[config.mk]
export PLATFORM = ihp-sg13g2
export DESIGN_NAME = countdown_timer
export DESIGN_NICKNAME = d
export VERILOG_FILES = /design/src/rtl/countdown_timer_pkg.sv /design/src/rtl/cd_bcd_digit.sv /design/src/rtl/countdown_timer.sv
export SDC_FILE = /design/constraint.sdc
export NUM_CORES = 1
export LEC_CHECK = 0
export BUFFER_PORTS_ARGS = -buffer_cell sg13g2_buf_2
export CORE_ASPECT_RATIO = 0.9
export CORE_UTILIZATION = 45
export CTS_BUF_LIST = sg13g2_buf_8 sg13g2_buf_16
export DETAILED_ROUTE_END_ITERATION = 8
export PLACE_DENSITY = 0.67
export RECOVER_POWER = 50
export SKIP_LAST_GASP = 1
export SLEW_MARGIN = 20
export SYNTH_ARGS = -nofsm -noshare
export SYNTH_HDL_FRONTEND = slang
export SYNTH_SLANG_ARGS = --single-unit
[constraint.sdc]
create_clock -name uclock -period 2 [get_ports uclock]
set_input_delay 0.6 -clock uclock [delete_from_list [all_inputs] [get_ports uclock]]
set_output_delay 0.6 -clock uclock [all_outputs]
set_load 0.01 [all_outputs]
[src/rtl/countdown_timer_pkg.sv]
// Shared definitions for the wristwatch countdown-timer mode: FSM state
// encoding and BCD digit limits.
package countdown_timer_pkg;

    typedef enum logic [1:0] {
        CD_SET   = 2'd0,
        CD_RUN   = 2'd1,
        CD_PAUSE = 2'd2,
        CD_ALARM = 2'd3
    } cd_state_t;

    localparam logic [3:0] SEC_TENS_MAX = 4'd5;
    localparam logic [3:0] DIGIT_MAX    = 4'd9;

endpackage

[src/rtl/cd_bcd_digit.sv]
// One BCD digit register with clear, parallel load, increment (wrapping at
// i_max) and decrement (wrapping 0 -> i_max and raising a borrow to the next digit).
module cd_bcd_digit (
    input  logic       uclock,
    input  logic       reset,
    input  logic       i_clear,
    input  logic       i_load,
    input  logic [3:0] i_loadVal,
    input  logic       i_inc,
    input  logic       i_dec,
    input  logic [3:0] i_max,
    output logic [3:0] o_digit,
    output logic       o_borrow
);

    logic [3:0] r_digit;

    always_ff @(posedge uclock or posedge reset) begin
        if (reset) begin
            r_digit <= 4'd0;
        end else if (i_clear) begin
            r_digit <= 4'd0;
        end else if (i_load) begin
            r_digit <= i_loadVal;
        end else if (i_dec) begin
            r_digit <= (r_digit == 4'd0) ? i_max : r_digit - 4'd1;
        end else if (i_inc) begin
            r_digit <= (r_digit == i_max) ? 4'd0 : r_digit + 4'd1;
        end
    end

    // Borrow is combinational so a whole MM:SS decrement ripples in one cycle.
    assign o_borrow = i_dec && (r_digit == 4'd0);
    assign o_digit  = r_digit;

endmodule

[src/rtl/countdown_timer.sv]
// Countdown-timer mode: MM:SS BCD preset, 1 Hz countdown, pause, and a
// self-terminating buzzer alarm on expiry.
module countdown_timer
    import countdown_timer_pkg::*;
#(
    parameter int BUZZ_DIV   = 25000,
    parameter int ALARM_SECS = 30
) (
    input  logic       uclock,
    input  logic       reset,
    input  logic       tick,
    input  logic       cdswitch,
    input  logic       b_start,
    input  logic       b_clear,
    input  logic       b_min,
    input  logic       b_sec,
    output logic [3:0] cd3,
    output logic [3:0] cd2,
    output logic [3:0] cd1,
    output logic [3:0] cd0,
    output logic       buzzer2,
    output logic       running,
    output logic       alarm
);

    localparam int DIV_W  = (BUZZ_DIV > 1) ? $clog2(BUZZ_DIV) : 1;
    localparam int TICK_W = $clog2(ALARM_SECS + 1);

    cd_state_t r_state;
    cd_state_t w_nextState;

    logic [15:0]       r_preset;
    logic              r_startQ, r_clearQ, r_minQ, r_secQ;
    logic [DIV_W-1:0]  r_buzzDiv;
    logic [TICK_W-1:0] r_alarmTicks;
    logic              r_tone;
    logic              r_buzzer2;

    logic        w_pStart, w_pClear, w_pMin, w_pSec, w_anyPress;
    logic [3:0]  w_d3, w_d2, w_d1, w_d0;
    logic [15:0] w_digits;
    logic        w_isZero, w_isOne;
    logic        w_clear, w_load, w_dec, w_secInc, w_minInc, w_capture;
    logic        w_borrow0, w_borrow1, w_borrow2, w_unusedBorrow3;
    logic        w_inAlarm, w_divWrap, w_timeout, w_toneNext;

    // Edge registers follow the buttons even when the mode is disabled, so
    // re-enabling with a button already held does not look like a press.
    assign w_pStart   = cdswitch && b_start && !r_startQ;
    assign w_pClear   = cdswitch && b_clear && !r_clearQ;
    assign w_pMin     = cdswitch && b_min   && !r_minQ;
    assign w_pSec     = cdswitch && b_sec   && !r_secQ;
    assign w_anyPress = w_pStart || w_pClear || w_pMin || w_pSec;

    assign w_digits  = {w_d3, w_d2, w_d1, w_d0};
    assign w_isZero  = (w_digits == 16'h0000);
    assign w_isOne   = (w_digits == 16'h0001);
    assign w_divWrap = (r_buzzDiv == DIV_W'(BUZZ_DIV - 1));
    assign w_timeout = tick && (r_alarmTicks == TICK_W'(ALARM_SECS - 1));

    always_ff @(posedge uclock or posedge reset) begin
        if (reset) begin
            r_state <= CD_SET;
        end else begin
            r_state <= w_nextState;
        end
    end

    always_comb begin
        w_nextState = r_state;
        w_clear     = 1'b0;
        w_load      = 1'b0;
        w_dec       = 1'b0;
        w_secInc    = 1'b0;
        w_minInc    = 1'b0;
        w_capture   = 1'b0;
        case (r_state)
            CD_SET: begin
                if (w_pClear) begin
                    w_clear = 1'b1;
                end else if (w_pStart && !w_isZero) begin
                    w_capture   = 1'b1;
                    w_nextState = CD_RUN;
                end else begin
                    w_secInc = w_pSec;
                    w_minInc = w_pMin;
                end
            end
            CD_RUN: begin
                // A start press wins over a coincident tick; that tick is lost.
                if (w_pStart) begin
                    w_nextState = CD_PAUSE;
                end else if (tick) begin
                    w_dec = 1'b1;
                    if (w_isOne) begin
                        w_nextState = CD_ALARM;
                    end
                end
            end
            CD_PAUSE: begin
                if (w_pStart) begin
                    w_nextState = CD_RUN;
                end else if (w_pClear) begin
                    w_clear     = 1'b1;
                    w_nextState = CD_SET;
                end
            end
            CD_ALARM: begin
                if (w_anyPress || w_timeout) begin
                    w_load      = 1'b1;
                    w_nextState = CD_SET;
                end
            end
            default: w_nextState = CD_SET;
        endcase
    end

    // Counters only advance while staying in ALARM, so entry starts them at zero.
    assign w_inAlarm  = (r_state == CD_ALARM) && (w_nextState == CD_ALARM);
    assign w_toneNext = w_inAlarm && (r_tone ^ w_divWrap);

    always_ff @(posedge uclock or posedge reset) begin
        if (reset) begin
            r_preset     <= 16'h0000;
            r_startQ     <= 1'b0;
            r_clearQ     <= 1'b0;
            r_minQ       <= 1'b0;
            r_secQ       <= 1'b0;
            r_buzzDiv    <= '0;
            r_alarmTicks <= '0;
            r_tone       <= 1'b0;
            r_buzzer2    <= 1'b0;
        end else begin
            r_startQ <= b_start;
            r_clearQ <= b_clear;
            r_minQ   <= b_min;
            r_secQ   <= b_sec;
            if (w_capture) begin
                r_preset <= w_digits;
            end
            if (!w_inAlarm) begin
                r_buzzDiv    <= '0;
                r_alarmTicks <= '0;
            end else begin
                r_buzzDiv <= w_divWrap ? '0 : r_buzzDiv + DIV_W'(1);
                if (tick) begin
                    r_alarmTicks <= r_alarmTicks + TICK_W'(1);
                end
            end
            r_tone    <= w_toneNext;
            r_buzzer2 <= w_toneNext && cdswitch;
        end
    end

    cd_bcd_digit u_digit0 (
        .uclock(uclock), .reset(reset), .i_clear(w_clear), .i_load(w_load),
        .i_loadVal(r_preset[3:0]), .i_inc(w_secInc), .i_dec(w_dec),
        .i_max(DIGIT_MAX), .o_digit(w_d0), .o_borrow(w_borrow0)
    );

    cd_bcd_digit u_digit1 (
        .uclock(uclock), .reset(reset), .i_clear(w_clear), .i_load(w_load),
        .i_loadVal(r_preset[7:4]), .i_inc(w_secInc && (w_d0 == DIGIT_MAX)),
        .i_dec(w_borrow0), .i_max(SEC_TENS_MAX), .o_digit(w_d1), .o_borrow(w_borrow1)
    );

    cd_bcd_digit u_digit2 (
        .uclock(uclock), .reset(reset), .i_clear(w_clear), .i_load(w_load),
        .i_loadVal(r_preset[11:8]), .i_inc(w_minInc), .i_dec(w_borrow1),
        .i_max(DIGIT_MAX), .o_digit(w_d2), .o_borrow(w_borrow2)
    );

    // The top digit's borrow can never fire: RUN always leaves at 00:00.
    cd_bcd_digit u_digit3 (
        .uclock(uclock), .reset(reset), .i_clear(w_clear), .i_load(w_load),
        .i_loadVal(r_preset[15:12]), .i_inc(w_minInc && (w_d2 == DIGIT_MAX)),
        .i_dec(w_borrow2), .i_max(DIGIT_MAX), .o_digit(w_d3), .o_borrow(w_unusedBorrow3)
    );

    assign cd3     = w_d3;
    assign cd2     = w_d2;
    assign cd1     = w_d1;
    assign cd0     = w_d0;
    assign buzzer2 = r_buzzer2;
    assign running = (r_state == CD_RUN);
    assign alarm   = (r_state == CD_ALARM);

endmodule
[ihp-sg13g2_excerpts/config.mk]
# Some lines of ihp-sg13g2/config.mk
# The design's config.mk overrides what is set with ?=.
export DONT_USE_CELLS += \
sg13g2_lgcp_1 \
sg13g2_sighold \
sg13g2_slgcp_1 \
sg13g2_dfrbp_2
export IO_PLACER_V ?= Metal2
export IO_PLACER_H ?= Metal3
export MIN_ROUTING_LAYER    ?= Metal2
export MAX_ROUTING_LAYER    ?= Metal5
[ihp-sg13g2_excerpts/tech.lef]
# Some lines of ihp-sg13g2/lef/sg13g2_tech.lef
LAYER Metal2
  TYPE ROUTING ;
  DIRECTION VERTICAL ;
  PITCH 0.48 ;
  WIDTH 0.20 ;
END Metal2
LAYER Metal3
  TYPE ROUTING ;
  DIRECTION HORIZONTAL ;
  PITCH 0.42 ;
  WIDTH 0.20 ;
END Metal3
LAYER Metal4
  TYPE ROUTING ;
  DIRECTION VERTICAL ;
  PITCH 0.48 ;
  WIDTH 0.20 ;
END Metal4
LAYER Metal5
  TYPE ROUTING ;
  DIRECTION HORIZONTAL ;
  PITCH 0.42 ;
  WIDTH 0.20 ;
END Metal5
# Some lines of ihp-sg13g2/lef/sg13g2_stdcell.lef
SITE CoreSite
  CLASS CORE ;
  SIZE 0.48 BY 3.78 ;
END CoreSite
[ihp-sg13g2_excerpts/setRC.tcl]
# Some lines of ihp-sg13g2/setRC.tcl
# Resistance in kohm and capacitance in pF, per um of wire. Final timing uses extracted values instead.
set_layer_rc -layer Metal2 -resistance 2.53519E-03 -capacitance 1.69121E-04
set_layer_rc -layer Metal3 -resistance 1.54329E-03 -capacitance 1.82832E-04
set_layer_rc -layer Metal4 -resistance 6.31424E-04 -capacitance 1.66454E-04
set_layer_rc -layer Metal5 -resistance 6.84051E-04 -capacitance 8.57431E-05
set_wire_rc -signal -resistance 2.07259E-03 -capacitance 1.73072E-04
set_wire_rc -clock -resistance 2.48603E-03 -capacitance 1.44812E-04
[ihp-sg13g2_excerpts/cells.lib]
/* An excerpt, not the whole library; the values are those that the flow read. It holds, for a
   selection of cell families, the type with the most total area after synthesis (run 1). It also
   covers part of the worst setup path after synthesis (run 1). Delay tables are given for some arcs
   of that path. Everything else is left out. */
/* ihp-sg13g2/lib/sg13g2_stdcell_typ_1p20V_25C.lib */
library (sg13g2_stdcell_typ_1p20V_25C) {
  delay_model : table_lookup;
  capacitive_load_unit (1,pf);
  leakage_power_unit : "1pW";
  time_unit : "1ns";
  voltage_unit : "1V";
  nom_temperature : 25;
  nom_voltage : 1.2;
  operating_conditions (sg13g2_stdcell_typ_1p20V_25C) {
    process : 1;
    temperature : 25;
    voltage : 1.2;
  }
  lu_table_template (TIMING_DELAY_7x7ds1) {
    variable_1 : input_net_transition;
    variable_2 : total_output_net_capacitance;
  }
  cell (sg13g2_dfrbpq_1) {
    area : 48.9888;
    cell_leakage_power : 510.516;
    pin (Q) {
      direction : "output";
      function : "IQ";
      max_capacitance : 0.3;
    }
    pin (CLK) {
      direction : "input";
      capacitance : 0.00276968;
      rise_capacitance : 0.00296935;
      fall_capacitance : 0.00253673;
    }
    pin (D) {
      direction : "input";
      capacitance : 0.00141962;
      rise_capacitance : 0.00140953;
      fall_capacitance : 0.00142972;
    }
    pin (RESET_B) {
      direction : "input";
      capacitance : 0.00508666;
      rise_capacitance : 0.00509659;
      fall_capacitance : 0.00507838;
    }
    ff (IQ,IQN) {
      clear : "RESET_B'";
      clocked_on : "CLK";
      next_state : "D";
    }
  }
  cell (sg13g2_mux2_1) {
    area : 18.144;
    cell_leakage_power : 246.339;
    pin (X) {
      direction : "output";
      function : "(!S*A0)+(S*A1)";
      max_capacitance : 0.3;
    }
    pin (A0) {
      direction : "input";
      capacitance : 0.00278055;
      rise_capacitance : 0.00282301;
      fall_capacitance : 0.00273808;
    }
    pin (A1) {
      direction : "input";
      capacitance : 0.00288461;
      rise_capacitance : 0.0029269;
      fall_capacitance : 0.00284232;
    }
    pin (S) {
      direction : "input";
      capacitance : 0.00505031;
      rise_capacitance : 0.00509659;
      fall_capacitance : 0.00500403;
    }
  }
  cell (sg13g2_nand2_1) {
    area : 7.2576;
    cell_leakage_power : 81.2456;
    pin (Y) {
      direction : "output";
      function : "!(A*B)";
      max_capacitance : 0.3;
    }
    pin (A) {
      direction : "input";
      capacitance : 0.00288593;
      rise_capacitance : 0.00292764;
      fall_capacitance : 0.00284422;
    }
    pin (B) {
      direction : "input";
      capacitance : 0.00297812;
      rise_capacitance : 0.00309603;
      fall_capacitance : 0.0028602;
    }
  }
  cell (sg13g2_nand3_1) {
    area : 9.072;
    pin (Y) {
      direction : "output";
      function : "!(A*B*C)";
      max_capacitance : 0.3;
      timing () {
        related_pin : "B";
        timing_sense : negative_unate;
        timing_type : combinational;
        cell_fall (TIMING_DELAY_7x7ds1) {
          index_1 ("0.0186, 0.0966, 0.174, 0.3294, 0.6408, 1.263, 2.5074");
          index_2 ("0.001, 0.0234, 0.039, 0.0648, 0.108, 0.18, 0.3");
          values ( \
            "0.0533148, 0.188643, 0.281644, 0.435409, 0.692412, 1.12095, 1.83511", \
            "0.0793009, 0.223065, 0.316535, 0.470481, 0.727995, 1.15692, 1.87092", \
            "0.0964369, 0.254611, 0.349713, 0.504202, 0.761771, 1.19054, 1.9057", \
            "0.119542, 0.308527, 0.411013, 0.569884, 0.82877, 1.25777, 1.97299", \
            "0.151558, 0.395689, 0.514605, 0.689952, 0.960926, 1.39386, 2.10871", \
            "0.19783, 0.52577, 0.675432, 0.886294, 1.19177, 1.65365, 2.38264", \
            "0.268195, 0.709684, 0.911292, 1.18024, 1.55747, 2.09096, 2.88425" \
          );
        }
      }
    }
    pin (A) {
      direction : "input";
      capacitance : 0.00287977;
      rise_capacitance : 0.00291574;
      fall_capacitance : 0.0028438;
    }
    pin (B) {
      direction : "input";
      capacitance : 0.00300949;
      rise_capacitance : 0.00311491;
      fall_capacitance : 0.00290407;
    }
    pin (C) {
      direction : "input";
      capacitance : 0.00297917;
      rise_capacitance : 0.00310025;
      fall_capacitance : 0.00285809;
    }
  }
  cell (sg13g2_nor2_1) {
    area : 7.2576;
    cell_leakage_power : 82.9235;
    pin (Y) {
      direction : "output";
      function : "!(A+B)";
      max_capacitance : 0.3;
    }
    pin (A) {
      direction : "input";
      capacitance : 0.00304068;
      rise_capacitance : 0.00301218;
      fall_capacitance : 0.00306918;
    }
    pin (B) {
      direction : "input";
      capacitance : 0.00291906;
      rise_capacitance : 0.00299277;
      fall_capacitance : 0.00284534;
    }
  }
  cell (sg13g2_o21ai_1) {
    area : 9.072;
    cell_leakage_power : 126.64;
    pin (Y) {
      direction : "output";
      function : "!((A1+A2)*B1)";
      max_capacitance : 0.3;
    }
    pin (A1) {
      direction : "input";
      capacitance : 0.00337155;
      rise_capacitance : 0.00346418;
      fall_capacitance : 0.00327892;
    }
    pin (A2) {
      direction : "input";
      capacitance : 0.0033406;
      rise_capacitance : 0.00352754;
      fall_capacitance : 0.00315366;
    }
    pin (B1) {
      direction : "input";
      capacitance : 0.00320963;
      rise_capacitance : 0.00329962;
      fall_capacitance : 0.00311964;
    }
  }
  cell (sg13g2_or2_1) {
    area : 9.072;
    pin (X) {
      direction : "output";
      function : "(A+B)";
      max_capacitance : 0.3;
      timing () {
        related_pin : "B";
        timing_sense : positive_unate;
        timing_type : combinational;
        cell_fall (TIMING_DELAY_7x7ds1) {
          index_1 ("0.0186, 0.0966, 0.174, 0.3294, 0.6408, 1.263, 2.5074");
          index_2 ("0.001, 0.0234, 0.039, 0.0648, 0.108, 0.18, 0.3");
          values ( \
            "0.0860163, 0.150795, 0.186651, 0.244755, 0.340859, 0.500857, 0.767174", \
            "0.117977, 0.183621, 0.219802, 0.277703, 0.373874, 0.533891, 0.800031", \
            "0.140645, 0.207804, 0.244218, 0.302437, 0.398807, 0.558768, 0.825166", \
            "0.173712, 0.24389, 0.280525, 0.338969, 0.435678, 0.595908, 0.862273", \
            "0.219241, 0.296161, 0.333912, 0.39195, 0.488291, 0.648049, 0.914875", \
            "0.278542, 0.368128, 0.406942, 0.465618, 0.561354, 0.720658, 0.987016", \
            "0.355177, 0.464747, 0.507278, 0.568846, 0.667107, 0.827075, 1.09223" \
          );
        }
      }
    }
    pin (A) {
      direction : "input";
      capacitance : 0.00246875;
      rise_capacitance : 0.0024593;
      fall_capacitance : 0.00247819;
    }
    pin (B) {
      direction : "input";
      capacitance : 0.00229712;
      rise_capacitance : 0.00234896;
      fall_capacitance : 0.00224527;
    }
  }
}
### Word level (Yosys, flattened, before mapping)

Index checks and enable logic that the tools add are counted.

* output and inout bits: 19
* input port bits: 8
* bits in registers: 60
* logic and storage cells: 128

* $add $sub $neg: 10
* muxes and demuxes: 54
* bitwise gates (word level): 1
* equality and inequality tests: 12
* reduce and logical (&&, ||, !) cells: 37

Operators by type and width (number)
* 4-bit two-way mux: 24
* 15-bit two-way mux: 2
* 1-bit logical AND: 18
* 4-bit by 1-bit adder with 4-bit output (second input constant): 4
* 16-bit by 1-bit == test with 1-bit output (second input constant): 1
* 16-bit zero test: 1
* 4-bit zero test: 4
* 1-bit two-way mux: 16
* 2-bit two-way mux: 8
* 4-bit nonzero test: 4
* 4-bit by 1-bit subtractor with 4-bit output (second input constant): 4
* 15-bit by 1-bit adder with 15-bit output (second input constant): 1
* 15-bit == test (second input constant): 1
* 4-bit == test (second input constant): 3
* 5-bit two-way mux: 2
* 2-bit case mux with 4 select lines: 1
* 2-bit == test (second input constant): 3
* 5-bit by 1-bit adder with 5-bit output (second input constant): 1
* 5-bit == test (second input constant): 1
* 1-bit zero test: 5
* 4-bit by 3-bit == test with 1-bit output (second input constant): 1
* 1-bit logical OR: 4
* 2-bit by 1-bit == test with 1-bit output (second input constant): 1
* 2-bit zero test: 1
* 3 further kinds: 3

### Depth between registers and ports, before layout

Gate-level depths: netlist (run 1).

* depth in word-level cells: 12
* depth in mapped cells: 11
* gate-level depth less buffers: 7

### Cells and area by module

From an unflattened synthesis (run 1), not the netlist that was laid out.

* cells, all modules: 422
* area total of the unflattened synthesis: 6987.1 sq um

By module, submodules not included
* countdown_timer: area an instance 3677.8 sq um, cells an instance 186, times used 1, sequential area each 2155.5 sq um
* cd_bcd_digit: area an instance 827.3 sq um, cells an instance 59, times used 4, sequential area each 196.0 sq um

### Worst setup path after synthesis (run 1)

OpenSTA, ideal clock, no wires.

* path type: input to register
* start point: in cdswitch
* end point: reg u_digit0.r_digit[3] (netlist: u_digit0.o_digit[3])
* cell stages on the path: 11
* data required time: 1881 ps
* path buffers: 4
* data arrival time: 1591 ps
* slack: 290 ps
* library setup time: 119 ps
* path through: nand3b_1 -> buf_2 -> or2_1 -> nand3_1 -> buf_2 -> and2_1 -> buf_2 -> nand3_1 -> buf_2 -> and4_1 -> a21o_1

* cells in the longest elaborated chain, start to end: 10
* elaborated cells on any way between the ends: 27
* classes of those cells: mux: 13; reduce/logical: 14

Ends and longest elaborated chain
* start, declared: line countdown_timer.sv:12 `input logic cdswitch,`
* 1-bit logical AND (on tied branches) (2 in a row): line countdown_timer.sv:49, countdown_timer.sv:50
* 1-bit logical OR (3 in a row): line countdown_timer.sv:53 `assign w_anyPress = w_pStart || w_pClear || w_pMin || w_pSec;`
* 1-bit logical OR: line countdown_timer.sv:109 `if (w_anyPress || w_timeout) begin`
* 1-bit two-way mux: line countdown_timer.sv:109
* 1-bit two-way mux: line countdown_timer.sv:77 `case (r_state)`
* 4-bit two-way mux: line cd_bcd_digit.sv:23 `end else if (i_load) begin`
* 4-bit two-way mux: line cd_bcd_digit.sv:21 `end else if (i_clear) begin`
* end signal, assigned: line cd_bcd_digit.sv:24 `r_digit <= i_loadVal;`
* end signal, assigned: line cd_bcd_digit.sv:26 `r_digit <= (r_digit == 4'd0) ? i_max : r_digit - 4'd1;`
* end signal, assigned: line cd_bcd_digit.sv:28 `r_digit <= (r_digit == i_max) ? 4'd0 : r_digit + 4'd1;`
* end, declared: line cd_bcd_digit.sv:16 `logic [3:0] r_digit;`

Parallel ways exist; a longest one is shown, timed or not.
A chain may end at the register's enable or synchronous reset.

### Worst setup path in the final report (run 1)

* start point: reg u_digit3.r_digit[0] (netlist: u_digit3.o_digit[0])
* end point: reg u_digit3.r_digit[2] (netlist: u_digit3.o_digit[2])

* cells in the longest elaborated chain, start to end: 8
* elaborated cells on any way between the ends: 18
* classes of those cells: add/sub: 2; eq/ne: 1; mux: 9; reduce/logical: 6

Ends and longest elaborated chain (line)
* start, declared: cd_bcd_digit.sv:16
* start signal, assigned: cd_bcd_digit.sv:24
* start signal, assigned: cd_bcd_digit.sv:26
* start signal, assigned: cd_bcd_digit.sv:28
* branches (longest 8 deep; another with 4-bit by 1-bit adder with 4-bit output)

Several ways; the timed one is not identified. The select of a mux whose other input is x is not followed.

### The excerpt's cells in the synthesized netlist (run 1)

Cells by type
* dfrbpq_1: number 60, total area 2939.3 sq um
* nor2_1: number 48, total area 348.4 sq um
* mux2_1: number 17, total area 308.4 sq um
* nand2_1: number 37, total area 268.5 sq um
* o21ai_1: number 28, total area 254.0 sq um
* nand3_1: number 20, total area 181.4 sq um
* or2_1: number 3, total area 27.2 sq um
* types not in the excerpt (25): number 179, total area 1973.7 sq um
* all cells: number 392, total area 6301.1 sq um

### Worst setup path after synthesis (run 1), arc by arc

OpenSTA, ideal clock, no wires.

* path type: input to register
* input arrival: 0.6000 ns

Arc by arc
* nand3b_1: timing arc C -> Y, transitions rise -> fall, input slew 0.0000 ns, load capacitance 0.0026 pF, cell delay 0.0638 ns
* buf_2: timing arc A -> X, transitions fall -> fall, input slew 0.0496 ns, load capacitance 0.0218 pF, cell delay 0.1037 ns
* or2_1: timing arc B -> X, transitions fall -> fall, input slew 0.0466 ns, load capacitance 0.0051 pF, cell delay 0.1093 ns
* nand3_1: timing arc A -> Y, transitions fall -> rise, input slew 0.0344 ns, load capacitance 0.0027 pF, cell delay 0.0354 ns
* buf_2: timing arc A -> X, transitions rise -> rise, input slew 0.0342 ns, load capacitance 0.0309 pF, cell delay 0.1095 ns
* and2_1: timing arc A -> X, transitions rise -> rise, input slew 0.0735 ns, load capacitance 0.0027 pF, cell delay 0.0941 ns
* buf_2: timing arc A -> X, transitions rise -> rise, input slew 0.0297 ns, load capacitance 0.0250 pF, cell delay 0.0982 ns
* nand3_1: timing arc B -> Y, transitions rise -> fall, input slew 0.0619 ns, load capacitance 0.0026 pF, cell delay 0.0776 ns
* buf_2: timing arc A -> X, transitions fall -> fall, input slew 0.0649 ns, load capacitance 0.0223 pF, cell delay 0.1116 ns
* and4_1: timing arc D -> X, transitions fall -> fall, input slew 0.0477 ns, load capacitance 0.0026 pF, cell delay 0.0946 ns
* a21o_1: timing arc B1 -> X, transitions fall -> fall, input slew 0.0236 ns, load capacitance 0.0014 pF, cell delay 0.0934 ns

* data arrival time: 1.5912 ns
* data required time: 1.8810 ns
* slack: 0.2898 ns

==> results of run 1 <==
-- how the worst max path moves through the flow --
stage                     endpoint  slack, ns  depth (start not counted)
6_report       u_digit3.o_digit[2]       0.32                          6
5_1_grt               r_preset[15]       0.16                          7
4_1_cts        u_digit3.o_digit[2]       0.31                          6
3_5_place_dp   u_digit3.o_digit[1]       0.09                          8
3_3_place_gp   u_digit0.o_digit[3]       0.13                          9
2_1_floorplan              buzzer2       0.14                          1
-- logic make-up (layout without fill, tap and decap cells) --
family	after synthesis	count (layout)	synth area share [%]
flops	60	60	46.6
mux	17	17	4.90
xor+xnor	27	27	6.22
compound gates	70	70	11.6
buf+inv	42	112	5.67
simple gates	176	176	24.9
-- through the flow --
stage	cell area (µm²)	util (%)
3_5_place_dp	6640	48.7
2_1_floorplan	6300	-
5_1_grt	7380	54.1
4_1_cts	7410	54.4
6_report	7380	54.1
3_3_place_gp	6630	48.7
-- critical path, cell delays in order, from the launching register on --
cell and delay, ns:
dfrbpq_1 0.25, nor4_1 0.32, nand4_1 0.31, a21oi_2 0.18, nand4_1 0.15, nand3_1 0.16, mux2_1 0.19
-- power by group through the flow --
stage,registers (µW),clock network [µW],logic [µW]
6_report,2230,1650,1230
5_1_grt,2270,1730,1370
4_1_cts,2230,1670,1230
3_5_place_dp,2250,0,1230
3_3_place_gp,2240,0,1210
2_1_floorplan,2230,0,904
-- flip-flops by register name, indices dropped and copies added (netlist names) --
signal and count:
u_digit3.o_digit 4, u_digit1.o_digit 4, r_state 2, r_buzzDiv 15, r_tone 1, r_clearQ 1
u_digit0.o_digit 4, r_secQ 1, r_alarmTicks 5, r_minQ 1, buzzer2 1, r_startQ 1
u_digit2.o_digit 4, r_preset 16
-- cell usage after synthesis --
cell and instances:
dfrbpq_1 60, nor2_1 48, nand2_1 37, o21ai_1 28
nand3_1 20, inv_1 18, a21oi_1 17, mux2_1 17
xor2_1 14, nor3_1 13, xnor2_1 13, a221oi_1 11
buf_1 10, a22oi_1 9, nand4_1 9, buf_2 8
nand2b_1 8, and2_1 7, nor2b_1 6, nor4_1 6
and3_1 5, nand3b_1 5, a21o_1 3, and4_1 3
buf_4 3, buf_8 3, nor4_2 3, or2_1 3
a21oi_2 2, and3_2 1, nor2b_2 1, or3_1 1
-- per-layer routing --
metal	vias to the layer above	global-route usage [%]	routed length, µm	share of wire, %
Metal1	1550	-	-	-
Metal2	1359	16.4	5480	49
Metal5	-	0	0	0
Metal3	76	11.4	5250	47
Metal4	0	0.0589	438	3.9
-- area by class of cell --
cell class / instances / area (µm²)
inverters: 18 / 98.0
clock buffers: 17 / 749
clock inverters: 4 / 21.8
repair buffers: 73 / 564
flip-flops and latches: 60 / 2940
fillers: 774 / 6250
multi-input cells: 290 / 3000
-- placed cells by master, fill, tap and decap left out, types with 7 or more instances in the layout --
| cell | Yosys | layout |
|---|---|---|
| a21oi_1 | 17 | 17 |
| a221oi_1 | 11 | 11 |
| a22oi_1 | 9 | 9 |
| and2_1 | 7 | 7 |
| buf_1 | 10 | 54 |
| buf_16 | 0 | 16 |
| buf_2 | 8 | 19 |
| dfrbpq_1 | 60 | 60 |
| inv_1 | 18 | 22 |
| mux2_1 | 17 | 17 |
| nand2_1 | 37 | 37 |
| nand2b_1 | 8 | 8 |
| nand3_1 | 20 | 20 |
| nand4_1 | 9 | 9 |
| nor2_1 | 48 | 48 |
| nor3_1 | 13 | 13 |
| o21ai_1 | 28 | 28 |
| xnor2_1 | 13 | 13 |
| xor2_1 | 14 | 14 |
==> results.ini, run 1 <==
[status]
outcome = finished with violations
violations = fanout limit

[flow_run]
cap_violations = 0

[power]
power_uw = 5110
power_density_nw_per_um2 = 693
p_sw_share_pct = 25.8
seqPwrFrac_pct = 43.7
leakage_uw = 0.431
combinationalPowerShare_pct = 24.1
p_int_uw = 3790
power.clock.fraction_pct = 32.2
power_switching_uw = 1320
max-vdd-ir-drop_uv = 8630

[timing]
fin_tns_setup_ns = 0
rsz0062_at_grt = no
finClkSkew_ns = 0.00269
period_minus_slack_ns = 1.68
fanout_violations = 1
finalSetupViolations = 0
fin_crit_sh_pct = 84.1
fin_ws_ns = 0.318
finalMaxSlewViolations = 0
fmax_mhz = 594
fin_hold_ws_ns = 0.285
tightest_slew_ns = 0.310
hold_viol_final = 0
max_slew_margin_pct = 87.6

[critical_path]
setup.worst_path.start = u_digit3.o_digit[0]
crit_path_start_kind = flip-flop
cp-end-kind = flip-flop
r2r-end = u_digit3.o_digit[2]
required_ns = 2.17
critPathKind = flip-flop to flip-flop
cp_max_fo = 8
rrSetupSlack_ns = 0.32
r2r_start = u_digit3.o_digit[0]
worst_r2r_path_depth = 6
arrival_ns = 1.86

[synthesis]
synth.top_cell.area_share_pct = 46.6
ys_top_cells_by_area = dfrbpq_1, nor2_1, mux2_1
syn_avg_cell_area_um2 = 16.1
synth-seq-cells = 60
yosysWarnings = 1
syn_nets = 400
syn_inst = 392
synth_area_leader_cell = dfrbpq_1
syn_area_um2 = 6300
post_synth_num_cell_types = 32
yosysSeqAreaShare_pct = 46.6

[worst_hold_path]
hold_path_startpoint = r_preset[13]
holdPathEnd = r_preset[13]
hold_path_depth = 2
hp-class = flip-flop to flip-flop

[layout]
n_antenna_cell = 0
layoutNonFillerInstCount = 462
finish.net_count = 468
area_growth_pct = 17.1
layout-drive-gt1-share_pct = 9.31

[clock_network]
cts.reportedPaths.clkPinSlew_ns = 0.03
cts_buffers = 17
cts_setup_buffers = 0
hold_buffers = 0
clk_latency_ns = 0.29
ctsResizeCount = 0
cts_tree = built
clockRootBuffer = buf_8
h-tree-depth = 4
cts.sinks = 60
cts_buffer_depth = 2

[place]
place_hpwl_um = 8390
port_buffers = 26
placed_cells = 441
finalWeightedCongestion = 0.476
pre_cts_ws_ns = 0.0925

[routing]
wl_per_cell_um = 24.2
wirelength_um = 11200
drc = 0
drt-initial-drc-count = 221
viasPerCell = 6.46
dr.pass1.iters = 4
ant_nets = 0
vias = 2985

[floorplanning]
coreArea_um2 = 13600
ioPinCount = 27
die-area_um2 = 23500
tapCellCount = 0
start_util_pct = 46.2
die_x_um = 160
num_rows = 29
die_h_um = 147

[global_routing]
grt_max_degree = 17
antenna_found_initial = 0
first_global_vias = 3005
grt_overflow_total = 0
grt_pass1_wl_um = 18000
globalRouteTotalUtil_pct = 6.80

No activity file was read; power rests on OpenSTA's default activity.
==> inputs of run 2 (changes only) <==
- clock period: 2 -> 1.7 ns (I/O delays scaled with it)
==> run 2 against run 1 <==
Against the previous run: the flow still finishes with violations (fanout limit); critical endpoint is now u_digit3.o_digit[1]; power up 19%; die area unchanged; non-clock buffer count up 28; utilization up 1.7 points; clock skew up 0.012 ns; first-iteration DRC count down 1.8%; worst hold slack better by 0.00097 ns; flip-flop and latch count unchanged; routed wire length up 2.6%; count of clock-buffer cells in the layout unchanged.
==> results.ini, run 2 (synthesis gave the netlist of run 1 again) <==
[status]
outcome = finished with violations  ; unchanged
violations = fanout limit  ; unchanged

[layout]
final_cell_mix = buf_1, dfrbpq_1, nor2_1, nand2_1, o21ai_1  ; was dfrbpq_1, buf_1, nor2_1, nand2_1, o21ai_1
largest-register = r_preset  ; unchanged
reg_top3 = r_preset x16, r_buzzDiv x15, r_alarmTicks x5  ; unchanged
largest_register_ffs = 16  ; unchanged
fin_area_um2 = 7620  ; was 7380 µm²
n_antenna_cell = 0  ; unchanged
multi_input_area_um2 = 3000  ; unchanged
mostFrequentLayoutCell = buf_1  ; was dfrbpq_1
layout-drive-gt1-share_pct = 10.2  ; was 9.31%
seq_area_um2 = 2940  ; unchanged
area_growth_pct = 20.8  ; was 17.1%
finish.net_count = 496  ; was 468
nFillCells = 757  ; was 774

[global_routing]
first_global_vias = 3181  ; was 3005
globalRouteTotalUtil_pct = 7.07  ; was 6.80%
grt_max_degree = 17  ; unchanged
antenna_found_initial = 0  ; unchanged
grt_overflow_total = 0  ; unchanged
grt_pass1_wl_um = 19000  ; was 18000 µm

[timing]
fanout_violations = 1  ; unchanged
finalSetupViolations = 0  ; unchanged
fin_ws_ns = 0.183  ; was 0.318 ns
rsz0062_at_grt = no  ; unchanged
period_minus_slack_ns = 1.52  ; was 1.68 ns
finalMaxSlewViolations = 0  ; unchanged
fin_crit_sh_pct = 89.2  ; was 84.1%
finClkSkew_ns = 0.0150  ; was 0.00269 ns
fin_tns_setup_ns = 0  ; unchanged
max_slew_margin_pct = 89.2  ; was 87.6%
fmax_mhz = 659  ; was 594 MHz
fin_hold_ws_ns = 0.286  ; was 0.285 ns
hold_viol_final = 0  ; unchanged
tightest_slew_ns = 0.270  ; was 0.310 ns

[critical_path]
critPathKind = flip-flop to flip-flop  ; unchanged
crit_buf_inv = 1  ; was 0
critPathSlowestCell = dfrbpq_1  ; was nor4_1
cpMostUsedCell = mux2_1  ; was nand4_1
path_delay_family = simple AND/OR/NAND/NOR gates  ; unchanged
required_ns = 1.87  ; was 2.17 ns
crit_path_max_incr_delay_ns = 0.23  ; was 0.32 ns
rrSetupSlack_ns = 0.18  ; was 0.32 ns
cp-end-kind = flip-flop  ; unchanged
arrival_ns = 1.68  ; was 1.86 ns
path_cells = nor2b_2, and3_2, nand3_1, buf_1, mux2_1, mux2_1, nand2_1, a21oi_2  ; was nor4_1, nand4_1, a21oi_2, nand4_1, nand3_1, mux2_1
cp_max_fo = 6  ; was 8
crit_path_start_kind = flip-flop  ; unchanged

[clock_network]
cts.reportedPaths.clkPinSlew_ns = 0.03  ; about the same
clockRootBuffer = buf_8  ; unchanged
cts_setup_buffers = 0  ; unchanged
cts_tree = built  ; unchanged
h-tree-depth = 4  ; unchanged
ctsResizeCount = 0  ; unchanged
cts_buffer_depth = 2  ; unchanged
clk_latency_ns = 0.29  ; about the same
cts.sinks = 60  ; unchanged
cts_buffers = 17  ; unchanged
hold_buffers = 0  ; unchanged

[worst_hold_path]
hp-class = flip-flop to flip-flop  ; unchanged

[routing]
drc = 0  ; unchanged
wl_per_cell_um = 23.4  ; was 24.2 µm
dr.pass1.iters = 4  ; unchanged
metal4WireLength_um = 489  ; was 438 µm
viasPerCell = 6.31  ; was 6.46
vias = 3094  ; was 2985
drt-initial-drc-count = 217  ; was 221
wirelength_um = 11500  ; was 11200 µm
wl_metal2_um = 5760  ; was 5480 µm
dr_wl_metal3_um = 5190  ; was 5250 µm
ant_nets = 0  ; unchanged

[place]
place_area_um2 = 6870  ; was 6640 µm²
place_hpwl_um = 8760  ; was 8390 µm
port_buffers = 26  ; unchanged
pre_cts_ws_ns = -0.0371  ; was 0.0925 ns
finalWeightedCongestion = 0.470  ; was 0.476

[power]
p_int_uw = 4500  ; was 3790 µW
p_sw_share_pct = 25.8  ; about the same
seqPwrFrac_pct = 42.6  ; was 43.7%
combinationalPowerShare_pct = 25.6  ; was 24.1%
power.clock.fraction_pct = 31.8  ; was 32.2%
power_switching_uw = 1560  ; was 1320 µW
power_uw = 6060  ; was 5110 µW
max-vdd-ir-drop_uv = 19200  ; was 8630 µV
leakage_uw = 0.422  ; was 0.431 µW
power_density_nw_per_um2 = 796  ; was 693 nW/µm²

[flow_run]
cap_violations = 0  ; unchanged

[floorplanning]
die_x_um = 160  ; unchanged
coreArea_um2 = 13600  ; unchanged
ioPinCount = 27  ; unchanged
start_util_pct = 46.2  ; unchanged
die_h_um = 147  ; unchanged
tapCellCount = 0  ; unchanged
die-area_um2 = 23500  ; unchanged
num_rows = 29  ; unchanged

run 2: changes by cell type in the layout (fill, tap and decap cells not counted), sizes merged:
cell  previous run  this run
buf             90       118
run 2: layout make-up:
| cell class | instances | share of cell area [%] |
|---|---|---|
| inverters | 18 | 1.29 |
| clock inverters | 4 | 0.286 |
| multi-input cells | 290 | 39.5 |
| repair buffers | 101 | 10.5 |
| clock buffers | 17 | 9.84 |
| flip-flops and latches | 60 | 38.6 |
run 2: tightest hold or removal path, stage by stage, from the launching register on:
cell and delay, ns:
dfrbpq_1 0.17, nand2_1 0.03, o21ai_1 0.04
run 2: per-layer routing:
| metal | GRT usage [%] | part of all wire [%] |
|---|---|---|
| Metal5 | 0 | 0.15 |
| Metal3 | 11.3 | 45 |
| Metal2 | 17.9 | 50 |
| Metal4 | 0 | 4.3 |
run 2: per-stage QoR:
step	cells	util (%)
finish	490	55.9
global route	490	55.9
CTS	490	56.1
detailed placement	469	50.4
global placement	469	50.4
floorplan	392	-
run 2: power groups by stage:
stage	Clock, µW	Sequential, µW	Combinational [µW]
global route	2030	2620	1740
CTS	1960	2590	1570
global placement	0	2600	1510
floorplan	0	2620	1060
detailed placement	0	2600	1560
finish	1920	2580	1560
run 2: worst paths after layout:
kind,depth (start not counted),from,to
worst max-delay path,8,r_state[0],u_digit3.o_digit[1]
worst min-delay path,2,r_preset[8],r_preset[8]
worst max register to register,8,r_state[0],u_digit3.o_digit[1]
worst min register to register,2,r_preset[8],r_preset[8]
max in group asynchronous,4,reset,u_digit3.o_digit[2]
min in group asynchronous,2,reset,r_buzzDiv[0]
==> inputs of run 3 (changes only) <==
- PLACE_DENSITY: 0.67 -> 0.75
==> run 3 against run 2 <==
Against the previous run: the flow still finishes with violations (fanout limit); largest cell class unchanged; design area fell by 0.14%; highest routed layer is now Metal4; global-route usage up 0.11 points; worst setup slack worse by 0.043 ns; power about the same; critical path type unchanged.
==> results.ini, run 3 (synthesis gave the netlist of run 1 again) <==
[timing]
finClkSkew_ns = 0.00674  ; was 0.0150 ns
tightest_slew_ns = 0.299  ; was 0.270 ns
fmax_mhz = 641  ; was 659 MHz
fanout_violations = 1  ; unchanged
hold_viol_final = 0  ; unchanged
max_slew_margin_pct = 88.1  ; was 89.2%
fin_crit_sh_pct = 91.7  ; was 89.2%
period_minus_slack_ns = 1.56  ; was 1.52 ns
rsz0062_at_grt = no  ; unchanged
finalMaxSlewViolations = 0  ; unchanged
fin_hold_ws_ns = 0.280  ; was 0.286 ns
finalSetupViolations = 0  ; unchanged

[critical_path]
path_cells = nor4_2, nand4_1, a21oi_2, nand4_1, nand3_1, mux2_1  ; was nor2b_2, and3_2, nand3_1, buf_1, mux2_1, mux2_1, nand2_1, a21oi_2
crit_buf_inv = 0  ; was 1
r2r_start = u_digit2.o_digit[2]  ; was r_state[0]
cpMostUsedCell = nand4_1  ; was mux2_1
path_delay_family = simple AND/OR/NAND/NOR gates  ; unchanged
cp-end-kind = flip-flop  ; unchanged
crit_path_max_incr_delay_ns = 0.31  ; was 0.23 ns
worst_r2r_path_depth = 6  ; was 8
critPathKind = flip-flop to flip-flop  ; unchanged
required_ns = 1.87  ; about the same
critPathSlowestCell = nor4_2  ; was dfrbpq_1
arrival_ns = 1.73  ; was 1.68 ns
r2r-end = u_digit3.o_digit[2]  ; was u_digit3.o_digit[1]
cp_max_fo = 7  ; was 6
rrSetupSlack_ns = 0.14  ; was 0.18 ns
crit_path_start_kind = flip-flop  ; unchanged
worst-path-stages = 6  ; was 8

[layout]
area_growth_pct = 20.7  ; was 20.8%
reg_top3 = r_preset x16, r_buzzDiv x15, r_alarmTicks x5  ; unchanged
final_cell_mix = buf_1, dfrbpq_1, nor2_1, nand2_1, o21ai_1  ; unchanged
largest_register_ffs = 16  ; unchanged
fin_area_um2 = 7600  ; was 7620 µm²
n_antenna_cell = 0  ; unchanged
largest-register = r_preset  ; unchanged
nFillCells = 748  ; was 757
finish.net_count = 493  ; was 496
layout-drive-gt1-share_pct = 11.1  ; was 10.2%
mostFrequentLayoutCell = buf_1  ; unchanged

[clock_network]
ctsResizeCount = 0  ; unchanged
cts_tree = built  ; unchanged
hold_buffers = 0  ; unchanged
cts_buffer_depth = 2  ; unchanged
cts.sinks = 60  ; unchanged
clk_latency_ns = 0.29  ; about the same
cts.reportedPaths.clkPinSlew_ns = 0.03  ; about the same
cts_buffers = 17  ; unchanged
cts_setup_buffers = 0  ; unchanged
clockRootBuffer = buf_8  ; unchanged
h-tree-depth = 4  ; unchanged

[floorplanning]
die_x_um = 160  ; unchanged
die-area_um2 = 23500  ; unchanged
tapCellCount = 0  ; unchanged
start_util_pct = 46.2  ; unchanged
coreArea_um2 = 13600  ; unchanged
ioPinCount = 27  ; unchanged
die_h_um = 147  ; unchanged
num_rows = 29  ; unchanged

[global_routing]
grt_overflow_total = 0  ; unchanged
first_global_vias = 3248  ; was 3181
globalRouteTotalUtil_pct = 7.18  ; was 7.07%
grt_pass1_wl_um = 19300  ; was 19000 µm
antenna_found_initial = 0  ; unchanged
grt_max_degree = 17  ; unchanged

[worst_hold_path]
holdPathEnd = r_preset[11]  ; was r_preset[8]
hold_path_startpoint = r_preset[11]  ; was r_preset[8]
hp-class = flip-flop to flip-flop  ; unchanged
hold_path_depth = 2  ; unchanged

[place]
place_hpwl_um = 8590  ; was 8760 µm
port_buffers = 26  ; unchanged
place_area_um2 = 6870  ; about the same
finalWeightedCongestion = 0.474  ; was 0.470

[power]
max-vdd-ir-drop_uv = 10200  ; was 19200 µV
power_uw = 6070  ; was 6060 µW
power_density_nw_per_um2 = 798  ; was 796 nW/µm²
leakage_uw = 0.424  ; was 0.422 µW

[status]
violations = fanout limit  ; unchanged
outcome = finished with violations  ; unchanged

[routing]
wl_per_cell_um = 23.8  ; was 23.4 µm
wirelength_um = 11600  ; was 11500 µm
drc = 0  ; unchanged
ant_nets = 0  ; unchanged
vias = 3063  ; was 3094
dr.pass1.iters = 4  ; unchanged
drt-initial-drc-count = 217  ; unchanged
viasPerCell = 6.29  ; was 6.31

[flow_run]
cap_violations = 0  ; unchanged

-- run 3: changes by cell type in the layout (fill, tap and decap cells not counted) --
cell and delta:
buf_4 -2, buf_8 +1, buf_2 +5, buf_1 -7
-- run 3: where the power goes --
part | internal (µW) | switching, µW
Sequential | 2420 | 160
Combinational | 671 | 886
Clock | 1410 | 521
-- run 3: metal layers --
layer   wire length, µm  GRT usage, %
Metal2             6020          18.5
Metal3             5050          11.1
Metal4              514         0.196
Metal5                0             0
-- run 3: how the worst max path moves through the flow --
stage | startpoint | slack, ns | endpoint
3_3_place_gp | b_min | -0.02 | u_digit3.o_digit[1]
6_report | u_digit2.o_digit[2] | 0.14 | u_digit3.o_digit[2]
5_1_grt | u_digit2.o_digit[2] | 0.03 | u_digit3.o_digit[1]
4_1_cts | u_digit2.o_digit[2] | 0.15 | u_digit3.o_digit[2]
3_5_place_dp | b_min | -0.06 | u_digit3.o_digit[1]
2_1_floorplan | cdswitch | 0.08 | u_digit0.o_digit[3]
-- run 3: cell type report --
class,instances,area (µm²),area share (%)
sequential,60,2940,38.7
timing repair buffer,98,791,10.4
clock inverter,4,21.8,0.286
multi-input combinational,290,3000,39.5
clock buffer,17,749,9.85
inverter,18,98.0,1.29
-- run 3: per-stage QoR --
step | setup WS, ns | util (%) | instances | setup TNS, ns
CTS | 0.153 | 56.0 | 487 | 0
detailed placement | -0.0560 | 50.4 | 466 | -0.0786
global route | 0.0286 | 55.8 | 487 | 0
finish | 0.141 | 55.8 | 487 | 0
global placement | -0.0153 | 50.4 | 466 | -0.0153
floorplan | 0.0798 | - | 392 | 0
-- run 3: worst register-to-register path, delay by kind of cell (launching register included) --
family,cells,stage delay (ns)
and+or+nand+nor,4,0.89
AOI/OAI and AO/OA,1,0.14
muxes,1,0.20
DFF,1,0.23
